## config.mk

```make
export PLATFORM = ihp-sg13g2
export DESIGN_NAME = divide_seq
export DESIGN_NICKNAME = d
export VERILOG_FILES = /design/src/rtl/divide_pkg.sv /design/src/rtl/divide_step.sv /design/src/rtl/divide_seq.sv
export SDC_FILE = /design/constraint.sdc
export NUM_CORES = 1
export LEC_CHECK = 0
export BUFFER_PORTS_ARGS = -buffer_cell sg13g2_buf_2
export CORE_UTILIZATION = 60
export CTS_CLUSTER_SIZE = 7
export DETAILED_ROUTE_END_ITERATION = 8
export PLACE_DENSITY = 0.86
export SYNTH_ARGS = -nofsm -noshare
export SYNTH_HDL_FRONTEND = slang
export SYNTH_SLANG_ARGS = --single-unit
export TNS_END_PERCENT = 20
```

## constraint.sdc

```tcl
create_clock -name clk -period 2.8 [get_ports clk]
set_clock_uncertainty 0.2 [all_clocks]
set_input_delay 0.42 -clock clk [delete_from_list [all_inputs] [get_ports clk]]
set_output_delay 0.42 -clock clk [all_outputs]
set_load 0.02 [all_outputs]
```

## src/rtl/divide_pkg.sv

```systemverilog
// Shared types and helpers for the sequential restoring divider.
// The FSM state type and the bit-counter sizing live here so the step and top stay consistent.
package divide_pkg;

    typedef enum logic [1:0] {
        IDLE   = 2'd0,
        RUN    = 2'd1,
        FINISH = 2'd2
    } state_t;

    // Counter must hold DIVIDEND_W-1; a 1-bit dividend still needs one counter bit.
    function automatic int cnt_width(input int dividend_w);
        return (dividend_w > 1) ? $clog2(dividend_w) : 1;
    endfunction

endpackage

```

## src/rtl/divide_step.sv

```systemverilog
// One restoring shift-subtract step: shifts a dividend bit into the partial remainder
// and trial-subtracts the divisor; the sign of the trial picks the quotient bit.
module divide_step
    import divide_pkg::*;
#(
    parameter int DIVISOR_W = 4
) (
    input  logic [DIVISOR_W-1:0] rem_in,
    input  logic                 bit_in,
    input  logic [DIVISOR_W-1:0] divisor,
    output logic [DIVISOR_W-1:0] rem_out,
    output logic                 q_bit
);

    logic [DIVISOR_W:0] shifted;
    logic [DIVISOR_W:0] trial;

    // rem_in is always below the divisor, so the shifted value is under twice the divisor
    // and the DIVISOR_W+1 bit trial difference never wraps into a false positive.
    always_comb begin
        shifted = {rem_in, bit_in};
        trial   = shifted - {1'b0, divisor};
        q_bit   = ~trial[DIVISOR_W];
        rem_out = q_bit ? trial[DIVISOR_W-1:0] : shifted[DIVISOR_W-1:0];
    end

endmodule

```

## src/rtl/divide_seq.sv

```systemverilog
// Sequential unsigned divider, one quotient bit per clock, with start/busy/done handshake
// and divide-by-zero flag. Results are held in output registers until the next finish.
module divide_seq
    import divide_pkg::*;
#(
    parameter int DIVIDEND_W = 14,
    parameter int DIVISOR_W  = 4
) (
    input  logic                  clk,
    input  logic                  rst,
    input  logic                  start,
    input  logic [DIVIDEND_W-1:0] dividend,
    input  logic [DIVISOR_W-1:0]  divisor,
    output logic                  busy,
    output logic                  done,
    output logic [DIVIDEND_W-1:0] quotient,
    output logic [DIVISOR_W-1:0]  remainder,
    output logic                  div_by_zero
);

    localparam int                CNT_W    = cnt_width(DIVIDEND_W);
    localparam logic [CNT_W-1:0]  CNT_LAST = CNT_W'(DIVIDEND_W - 1);

    state_t                state;
    state_t                state_next;
    logic [CNT_W-1:0]      cnt;
    logic                  zero_r;
    logic [DIVIDEND_W-1:0] shreg;
    logic [DIVISOR_W-1:0]  div_r;
    logic [DIVISOR_W-1:0]  rem_r;
    logic [DIVISOR_W-1:0]  rem_next;
    logic                  q_bit;
    logic                  accept;
    logic                  run;
    logic                  finish;

    always_ff @(posedge clk or posedge rst) begin
        if (rst) begin
            state <= IDLE;
        end else begin
            state <= state_next;
        end
    end

    always_comb begin
        state_next = state;
        case (state)
            IDLE: begin
                if (start) begin
                    state_next = (divisor == '0) ? FINISH : RUN;
                end
            end
            RUN: begin
                if (cnt == '0) begin
                    state_next = FINISH;
                end
            end
            FINISH:  state_next = IDLE;
            default: state_next = IDLE;
        endcase
    end

    always_comb begin
        accept = (state == IDLE) && start;
        run    = (state == RUN);
        finish = (state == FINISH);
        busy   = (state != IDLE);
    end

    always_ff @(posedge clk or posedge rst) begin
        if (rst) begin
            cnt    <= '0;
            zero_r <= 1'b0;
        end else if (accept) begin
            cnt    <= CNT_LAST;
            zero_r <= (divisor == '0);
        end else if (run && (cnt != '0)) begin
            cnt <= cnt - 1'b1;
        end
    end

    // The dividend shifts out MSB-first while quotient bits shift in at the LSB,
    // so after DIVIDEND_W steps the same register holds the quotient.
    always_ff @(posedge clk) begin
        if (accept) begin
            shreg <= dividend;
            div_r <= divisor;
            rem_r <= '0;
        end else if (run) begin
            shreg <= (shreg << 1) | DIVIDEND_W'(q_bit);
            rem_r <= rem_next;
        end
    end

    divide_step #(
        .DIVISOR_W (DIVISOR_W)
    ) u_step (
        .rem_in  (rem_r),
        .bit_in  (shreg[DIVIDEND_W-1]),
        .divisor (div_r),
        .rem_out (rem_next),
        .q_bit   (q_bit)
    );

    always_ff @(posedge clk or posedge rst) begin
        if (rst) begin
            done        <= 1'b0;
            quotient    <= '0;
            remainder   <= '0;
            div_by_zero <= 1'b0;
        end else begin
            done <= finish;
            if (finish) begin
                if (zero_r) begin
                    quotient    <= '1;
                    remainder   <= '0;
                    div_by_zero <= 1'b1;
                end else begin
                    quotient    <= shreg;
                    remainder   <= rem_r;
                    div_by_zero <= 1'b0;
                end
            end
        end
    end

endmodule

```

==> results of run 1 <==
[worst max-delay path, stage by stage, from the launching register on]
cell	delay [ns]
dfrbpq_1	0.25
nor2b_1	0.12
a22oi_1	0.11
nand4_1	0.19
o21ai_1	0.47
mux2_2	0.28
nand3b_1	0.11
[flip-flops by register name (all words and copies together), names as in the netlist]
register	flops
quotient	14
div_by_zero	1
done	1
rem_r	4
div_r	4
state	2
remainder	4
zero_r	1
cnt	4
shreg	14
[layout by cell type (no fill, tap or decap), drive strengths merged, types with 10 or more instances in the layout]
cell type	count
buf	74
dfrbpq	49
inv	31
o21ai	24
tiehi	22
nor3	19
nand2	19
a22oi	19
a21oi	17
mux2	10
[cells by family after synthesis]
group / count (synthesis)
AOI/OAI and AO/OA: 65
buffers and inverters: 41
and+or+nand+nor: 84
other: 1
DFF: 49
muxes: 10
xor gates and xnor gates: 4
[layer usage]
layer,vias up,global-route usage
Metal1,1062,-
Metal2,843,0.193
Metal3,59,0.108
Metal4,0,0.00495
Metal5,-,0
[final cells by class]
type / instances / area (um2)
Multi-Input combinational cell: 163 / 1640
Sequential cell: 49 / 2400
Tie cell: 22 / 160
Clock buffer: 9 / 131
Inverter: 24 / 132
Fill cell: 317 / 2010
Clock inverter: 7 / 38.1
Timing Repair Buffer: 65 / 546
[through the flow]
step	std cells	hold slack, ns	total power, mW	area, um2	utilization
4_1_cts	339	0.0910	2.70	5050	0.715
5_1_grt	339	0.116	2.84	5050	0.715
6_report	339	0.0897	2.69	5050	0.715
2_1_floorplan	275	0.0739	2.18	4530	-
3_5_place_dp	323	0.0770	2.41	4880	0.691
3_3_place_gp	323	0.0749	2.37	4880	0.691
[path summary, 6_finish.rpt]
check | start | slack (ns) | endpoint | depth (start not counted)
setup / recovery | div_r[1] | 0.95 | rem_r[2] | 6
hold / removal | remainder[0] | 0.09 | remainder[0] | 2
setup reg to reg | div_r[1] | 0.95 | rem_r[2] | 6
hold reg to reg | remainder[0] | 0.09 | remainder[0] | 2
max in group asynchronous | rst | 1.48 | cnt[3] | 5
min in group asynchronous | rst | 0.21 | quotient[11] | 2
[power breakdown]
| part | switching, mW | internal (mW) |
|---|---|---|
| sequential | 0.147 | 1.37 |
| clock | 0.155 | 0.126 |
| combinational | 0.501 | 0.384 |
| total | 0.803 | 1.88 |
==> results.tsv, run 1 <==
metric	value	unit
Place WS	1.01	ns
Required @ worst endpoint	2.70	ns
worst skew pair latency	0.23	ns
Iter 0 DRT Violations	101	
via count of the first global-routing pass	2015	
CTS sink cnt	49	
pins over their fanout limit	0	
die area	0.0145	mm2
number of distinct library cells after synthesis	31	
die span in x	120	um
total global-route track usage	0.0738	
status	finished clean	
hold crit path type	flip-flop to flip-flop	
xor/xnor share of the synthesized area	0.0133	
synthesized area per cell	17.2	um2
# diodes	0	
H-tree level count	3	
total count of hold-check failures in the final report	0	
dpl hpwl	5.82	mm
wl on Metal2	4.11	mm
share of final-layout standard cells stronger than drive strength 1	0.162	
fraction of synthesized area in multiplexers	0.0427	
main combinational cell family by area after synthesis	simple AND/OR/NAND/NOR gates	
WL/cell	22.1	um
initial core utilization	0.619	
endpoints failing setup	0	
total of flip-flops plus latches after synthesis	49	
count of instances resized after the clock tree is built	0	
DR WL Metal3	3.08	mm
simple-gate area share of the yosys netlist	0.173	
number of buffers inserted during clock tree synthesis	9	
total number of vias	1964	
RSZ-0062 raised after global routing	no	
CTS tree	built	
final worst path period share	0.661	
count of hold-fix buffers inserted at cts	0	
total wire length	7.48	mm
Area Overhead vs Synth	15.5	%
Peak VDD IR	8680	uV
Post-CTS Setup Repair Bufs	0	
final setup slack of the worst path	0.950	ns
number of antenna-violating nets in the routed design	0	
summed instance area of the synthesized netlist	0.00437	mm2
highest achievable clock rate	0.541	GHz
Total Neg Setup Slack	0	ns
library cell with the largest summed area after synthesis	dfrbpq_1	
PD cells	532	mW/mm2
Final Critical Period	1.85	ns
remaining global-route overflow	0	
Core Region	0.00707	mm2
Clock Tree Root	buf_4	
area fraction in compound gates after synthesis	0.147	
pin count of the biggest net entering global routing	9	
number of buffers inserted by port buffering	41	
I/O pin count	42	
most frequently used cell type in the post-synthesis netlist	dfrbpq_1	
routed wl Metal4	296	um
Layout Nets	355	
detail-routed via count per cell	5.79	
Chip Height	120	um
FP Rows	22	
max-slew violations	0	
wire length of the first global-routing pass	12.0	mm
crit path DAT	1.75	ns
Slew headroom	0.793	
residual DRC count	0	
largest driver fanout on the critical path	8	
number of detailed-route iterations in the first pass	4	
type of origin of the critical path	flip-flop	
number of instances in the synthesized netlist	254	
number of warnings reported in the yosys synthesis log	1	
post-CTS clock slew at the launch and capture registers of the worst setup and hold paths	0.05	ns
type of the worst setup path	flip-flop to flip-flop	
top layer reached by signal wires	Metal4	
top cells by area in the synthesized netlist	dfrbpq_1 55%, o21ai_1 5.0%, a22oi_1 4.7%	
buffer depth of the longest clock path	2	
Worst Tran Pin Value	0.520	ns
type of destination of the critical path	flip-flop	
sequential fraction of the synthesis area	0.549	
prevailing post-synth register cell	dfrbpq_1	
global placer's final weighted congestion	0.486	
most instantiated cells after synthesis	49 x dfrbpq_1, 24 x o21ai_1, 23 x inv_1	
number of antenna violations at the first check in global routing	0	
area share of the leading cell type in the synthesized netlist	0.549	
tap cell count	0	
cell leakage power	155	nW
max-cap violation count	0	
No activity file was read; power rests on OpenSTA's default activity.
==> inputs of run 2 (changes only) <==
--- a/config.mk
+++ b/config.mk
@@ -6,10 +6,10 @@
 export NUM_CORES = 1
 export LEC_CHECK = 0
 export BUFFER_PORTS_ARGS = -buffer_cell sg13g2_buf_2
-export CORE_UTILIZATION = 60
+export CORE_UTILIZATION = 56
 export CTS_CLUSTER_SIZE = 7
 export DETAILED_ROUTE_END_ITERATION = 8
-export PLACE_DENSITY = 0.86
+export PLACE_DENSITY = 0.81
 export SYNTH_ARGS = -nofsm -noshare
 export SYNTH_HDL_FRONTEND = slang
 export SYNTH_SLANG_ARGS = --single-unit
==> constraint.sdc (replaced) <==
create_clock -name clk -period 1.8 [get_ports clk]
set_clock_uncertainty 0.2 [all_clocks]
set_input_delay 0.27 -clock clk [delete_from_list [all_inputs] [get_ports clk]]
set_output_delay 0.27 -clock clk [all_outputs]
set_load 0.02 [all_outputs]
==> run 2 against run 1 <==
Net effect:
- critical path depth increased by 1
- global-route usage decreased by 0.49 points
- utilization fell by 5.0 points
- via count grew 2.0%
- sequential share of layout area shrank 0.22 points
- combinational power grew 56%
- sequential cell count did not move
- cell count up 0.88%
- largest cell class unchanged
- routed wire length is 1.3% lower
- register-to-register slack lost 0.74 ns
==> results.tsv, run 2 (synthesis results as in run 1) <==
metric	value	unit
DR WL Metal3	3.16	mm
cell leakage power	184	nW
final setup slack of the worst path	0.209	ns
Total Neg Setup Slack	0	ns
routed wl Metal4	220	um
combinational group share of total power	0.331	
number of detailed-route iterations in the first pass	4	
switch share	0.297	
RSZ-0062 raised after global routing	no	
Clock Tree Root	buf_4	
FP Rows	23	
Final Critical Period	1.59	ns
residual DRC count	0	
max-cap violation count	0	
number of buffers inserted by port buffering	41	
via count of the first global-routing pass	1956	
type of origin of the critical path	flip-flop	
dpl hpwl	5.68	mm
CTS tree	built	
most common cell after layout, fill and taps aside	dfrbpq_1	
non-filler instance count after layout	342	
Peak VDD IR	6060	uV
highest achievable clock rate	0.629	GHz
wl on Metal2	4.00	mm
WL/cell	21.6	um
Chip Height	123	um
endpoints failing setup	0	
type of destination of the critical path	flip-flop	
remaining global-route overflow	0	
Required @ worst endpoint	1.72	ns
pins over their fanout limit	0	
max-slew violations	0	
die span in x	123	um
PD cells	823	mW/mm2
Core Region	0.00764	mm2
clock network fraction of total power	0.105	
Iter 0 DRT Violations	86	
status	finished clean	
CTS sink cnt	49	
total number of vias	2004	
# diodes	0	
largest driver fanout on the critical path	8	
fin util	0.665	
number of antenna-violating nets in the routed design	0	
Place WS	0.227	ns
tap cell count	0	
Post-CTS Setup Repair Bufs	0	
final worst path period share	0.884	
H-tree level count	3	
total count of hold-check failures in the final report	0	
type of the worst setup path	flip-flop to flip-flop	
post-CTS clock slew at the launch and capture registers of the worst setup and hold paths	0.05	ns
crit path DAT	1.51	ns
Layout Nets	358	
wire length of the first global-routing pass	12.0	mm
commonest non-fill, non-tap cells in the layout	49 x dfrbpq_1, 42 x buf_2, 30 x inv_1, 26 x buf_1, 24 x o21ai_1	
I/O pin count	42	
Area Overhead vs Synth	16.1	%
hold crit path type	input pin to flip-flop	
highest cell delay on the worst timing path	0.25	ns
number of antenna violations at the first check in global routing	0	
die area	0.0152	mm2
total global-route track usage	0.0689	
biggest registers after layout	quotient (14), shreg (14)	
worst-path cell chain	inv_1 > a22oi_1 > nand4_1 > o21ai_1 > buf_1 > mux2_2 > nand3b_1	
detail-routed via count per cell	5.86	
cell with the biggest individual delay on the critical path	dfrbpq_1	
switching component of the power	1.24	mW
Worst Tran Pin Value	0.447	ns
worst skew pair latency	0.23	ns
number of buffers inserted during clock tree synthesis	9	
global placer's final weighted congestion	0.485	
total wire length	7.38	mm
Inst Count DP	326	
Buf/Inv on CP	2	
Top delay family on crit path	buffers and inverters	
count of instances resized after the clock tree is built	0	
internal power contribution	2.94	mW
sequential group share of total power	0.564	
share of final-layout standard cells stronger than drive strength 1	0.164	
pin count of the biggest net entering global routing	9	
buffer depth of the longest clock path	2	
count of hold-fix buffers inserted at cts	0	
Slew headroom	0.822	
initial core utilization	0.573	
run 2: cell types whose count changed in the layout (fill, tap and decap cells not counted):
cell / previous run / this run
buf_2: 41 / 42
buf_1: 24 / 26
run 2: stage by stage:
stage	power [mW]	area, um2	hold WS [ns]
2_1_floorplan	3.39	4530	0.0739
3_3_place_gp	3.71	4910	0.0770
3_5_place_dp	3.76	4910	0.0806
4_1_cts	4.21	5070	0.0266
5_1_grt	4.44	5070	0.0118
6_report	4.18	5070	0.0295
run 2: area by class of cell:
class | count | area (um2)
clock buffers | 9 | 131
tie cells | 22 | 160
clock inverters | 7 | 38.1
fillers | 391 | 2560
inverters | 24 | 132
multi-input cells | 163 | 1640
flip-flops and latches | 49 | 2400
repair buffers | 68 | 570
run 2: per-layer routing:
| layer | GRT usage | vias up | share of wire |
|---|---|---|---|
| Metal4 | 0.00246 | 0 | 0.030 |
| Metal5 | 0 | - | 0 |
| Metal1 | - | 1069 | - |
| Metal2 | 0.179 | 888 | 0.54 |
| Metal3 | 0.104 | 47 | 0.43 |
run 2: path summary, 6_finish.rpt:
check,from,endpoint,slack (ns),depth (start not counted)
min,divisor[1],div_r[1],0.03,2
min in group asynchronous,rst,quotient[8],0.18,2
max in group asynchronous,rst,zero_r,0.90,3
max reg2reg,rem_r[1],rem_r[2],0.21,7
min reg2reg,quotient[13],quotient[13],0.09,2
max,rem_r[1],rem_r[2],0.21,7
run 2: power groups by stage:
| stage | sequential (mW) | clock, mW | combinational (mW) |
|---|---|---|---|
| floorplan | 2.43 | 0 | 0.957 |
| global placement | 2.36 | 0 | 1.34 |
| detailed placement | 2.38 | 0 | 1.38 |
| CTS | 2.36 | 0.454 | 1.39 |
| global route | 2.40 | 0.498 | 1.54 |
| finish | 2.36 | 0.438 | 1.38 |
==> inputs of run 3 (changes only) <==
==> constraint.sdc (replaced) <==
create_clock -name clk -period 1.75 [get_ports clk]
set_clock_uncertainty 0.2 [all_clocks]
set_input_delay 0.2625 -clock clk [delete_from_list [all_inputs] [get_ports clk]]
set_output_delay 0.2625 -clock clk [all_outputs]
set_load 0.02 [all_outputs]
==> run 3 against run 2 <==
Net effect:
- maximum frequency increased by 0.27%
- worst hold slack lost 0.0043 ns
- non-clock buffer count fell by 2
- clock power is 4% higher
- worst setup slack worse by 0.046 ns
- first-iteration DRC count fell by 19%
- register-to-register slack worse by 0.05 ns
- sequential power rose by 3%
- count of clock-buffer cells in the layout unchanged
- cell area hardly changed
- utilization is essentially flat
==> results.tsv, run 3 (synthesis results as in run 1) <==
metric	value	unit
count of instances resized after the clock tree is built	0	
Area Overhead vs Synth	16.1	%
biggest registers after layout	quotient (14), shreg (14)	
WL/cell	21.8	um
pins over their fanout limit	0	
number of antenna violations at the first check in global routing	0	
fin util	0.665	
number of antenna-violating nets in the routed design	0	
die area	0.0152	mm2
final setup slack of the worst path	0.164	ns
remaining global-route overflow	0	
wire length of the first global-routing pass	12.3	mm
cell leakage power	186	nW
Core Region	0.00764	mm2
worst skew pair latency	0.23	ns
Multi-input gate area	0.00164	mm2
type of origin of the critical path	flip-flop	
residual DRC count	0	
tap cell count	0	
routed wl Metal4	144	um
initial core utilization	0.573	
global placer's final weighted congestion	0.483	
Total Neg Setup Slack	0	ns
via count of the first global-routing pass	2049	
Peak VDD IR	5710	uV
Chip Height	123	um
final worst path period share	0.906	
Place WS	0.193	ns
highest achievable clock rate	0.630	GHz
I/O pin count	42	
type of the worst setup path	flip-flop to flip-flop	
hold crit path type	input pin to flip-flop	
count of hold-fix buffers inserted at cts	0	
wl on Metal2	4.07	mm
Required @ worst endpoint	1.67	ns
die span in x	123	um
endpoints failing setup	0	
total count of hold-check failures in the final report	0	
total global-route track usage	0.0710	
# diodes	0	
share of final-layout standard cells stronger than drive strength 1	0.171	
FP Rows	23	
DR WL Metal3	3.19	mm
post-CTS clock slew at the launch and capture registers of the worst setup and hold paths	0.05	ns
CTS sink cnt	49	
largest driver fanout on the critical path	8	
Slew headroom	0.866	
Worst Tran Pin Value	0.336	ns
most common cell after layout, fill and taps aside	dfrbpq_1	
number of detailed-route iterations in the first pass	4	
clock network fraction of total power	0.105	
detail-routed via count per cell	5.90	
H-tree level count	3	
area of all sequential standard cells	0.00240	mm2
switch share	0.297	
post-placement cell area	0.00491	mm2
total number of vias	2006	
status	finished clean	
Final Critical Period	1.59	ns
combinational group share of total power	0.330	
Post-CTS Setup Repair Bufs	0	
post-route worst hold slack	0.0252	ns
RSZ-0062 raised after global routing	no	
Iter 0 DRT Violations	70	
type of destination of the critical path	flip-flop	
max-cap violation count	0	
internal power contribution	3.03	mW
number of buffers inserted by port buffering	41	
switching component of the power	1.28	mW
pin count of the biggest net entering global routing	9	
crit path DAT	1.50	ns
Clock Tree Root	buf_4	
CTS tree	built	
sequential group share of total power	0.565	
max-slew violations	0	
PD cells	848	mW/mm2
buffer depth of the longest clock path	2	
commonest non-fill, non-tap cells in the layout	49 x dfrbpq_1, 43 x buf_2, 30 x inv_1, 24 x o21ai_1	
dpl hpwl	5.71	mm
Layout Nets	356	
post-layout instance area	0.00508	mm2
number of buffers inserted during clock tree synthesis	9	
total wire length	7.43	mm
layout filler cell count	380	
-- run 3: changes by cell type in the layout (fill, tap and decap cells not counted), sizes merged --
cell,delta
buf,-2
-- run 3: routing by layer --
metal   up-vias  global-route usage  part of all wire
Metal1     1069                   -                 -
Metal2      894               0.191              0.55
Metal3       39               0.104              0.43
Metal4        4                   0             0.019
Metal5        -                   0            0.0030
-- run 3: worst paths after layout --
path / start / slack [ns] / cells after the start / end
setup / recovery: rem_r[1] / 0.16 / 7 / rem_r[2]
hold / removal: divisor[1] / 0.03 / 2 / div_r[1]
setup reg to reg: rem_r[1] / 0.16 / 7 / rem_r[2]
hold reg to reg: quotient[11] / 0.09 / 2 / quotient[11]
max in group asynchronous: rst / 0.85 / 3 / quotient[0]
min in group asynchronous: rst / 0.19 / 2 / quotient[9]
-- run 3: area by class of cell --
type,count,share of cell area
clock buffers,9,0.0257
clock inverters,7,0.00750
inverters,24,0.0261
multi-input cells,163,0.324
flip-flops and latches,49,0.473
tie cells,22,0.0314
repair buffers,66,0.113
-- run 3: critical path, cell delays in order (launching register included) --
cell,delay [ns]
dfrbpq_1,0.26
inv_1,0.11
a22oi_1,0.10
nand4_1,0.17
o21ai_1,0.12
buf_1,0.20
mux2_2,0.22
nand3b_1,0.09
-- run 3: stage by stage --
stage / total power [mW] / cells
2_1_floorplan: 3.48 / 275
3_3_place_gp: 3.82 / 324
3_5_place_dp: 3.88 / 324
4_1_cts: 4.33 / 340
5_1_grt: 4.57 / 340
6_report: 4.31 / 340
-- run 3: power groups by stage --
stage / sequential [mW] / combinational, mW / clock, mW
after floorplan: 2.50 / 0.984 / 0
after CTS: 2.43 / 1.43 / 0.467
after global routing: 2.48 / 1.59 / 0.504
final: 2.43 / 1.42 / 0.454
after global placement: 2.43 / 1.39 / 0
after detailed placement: 2.45 / 1.42 / 0
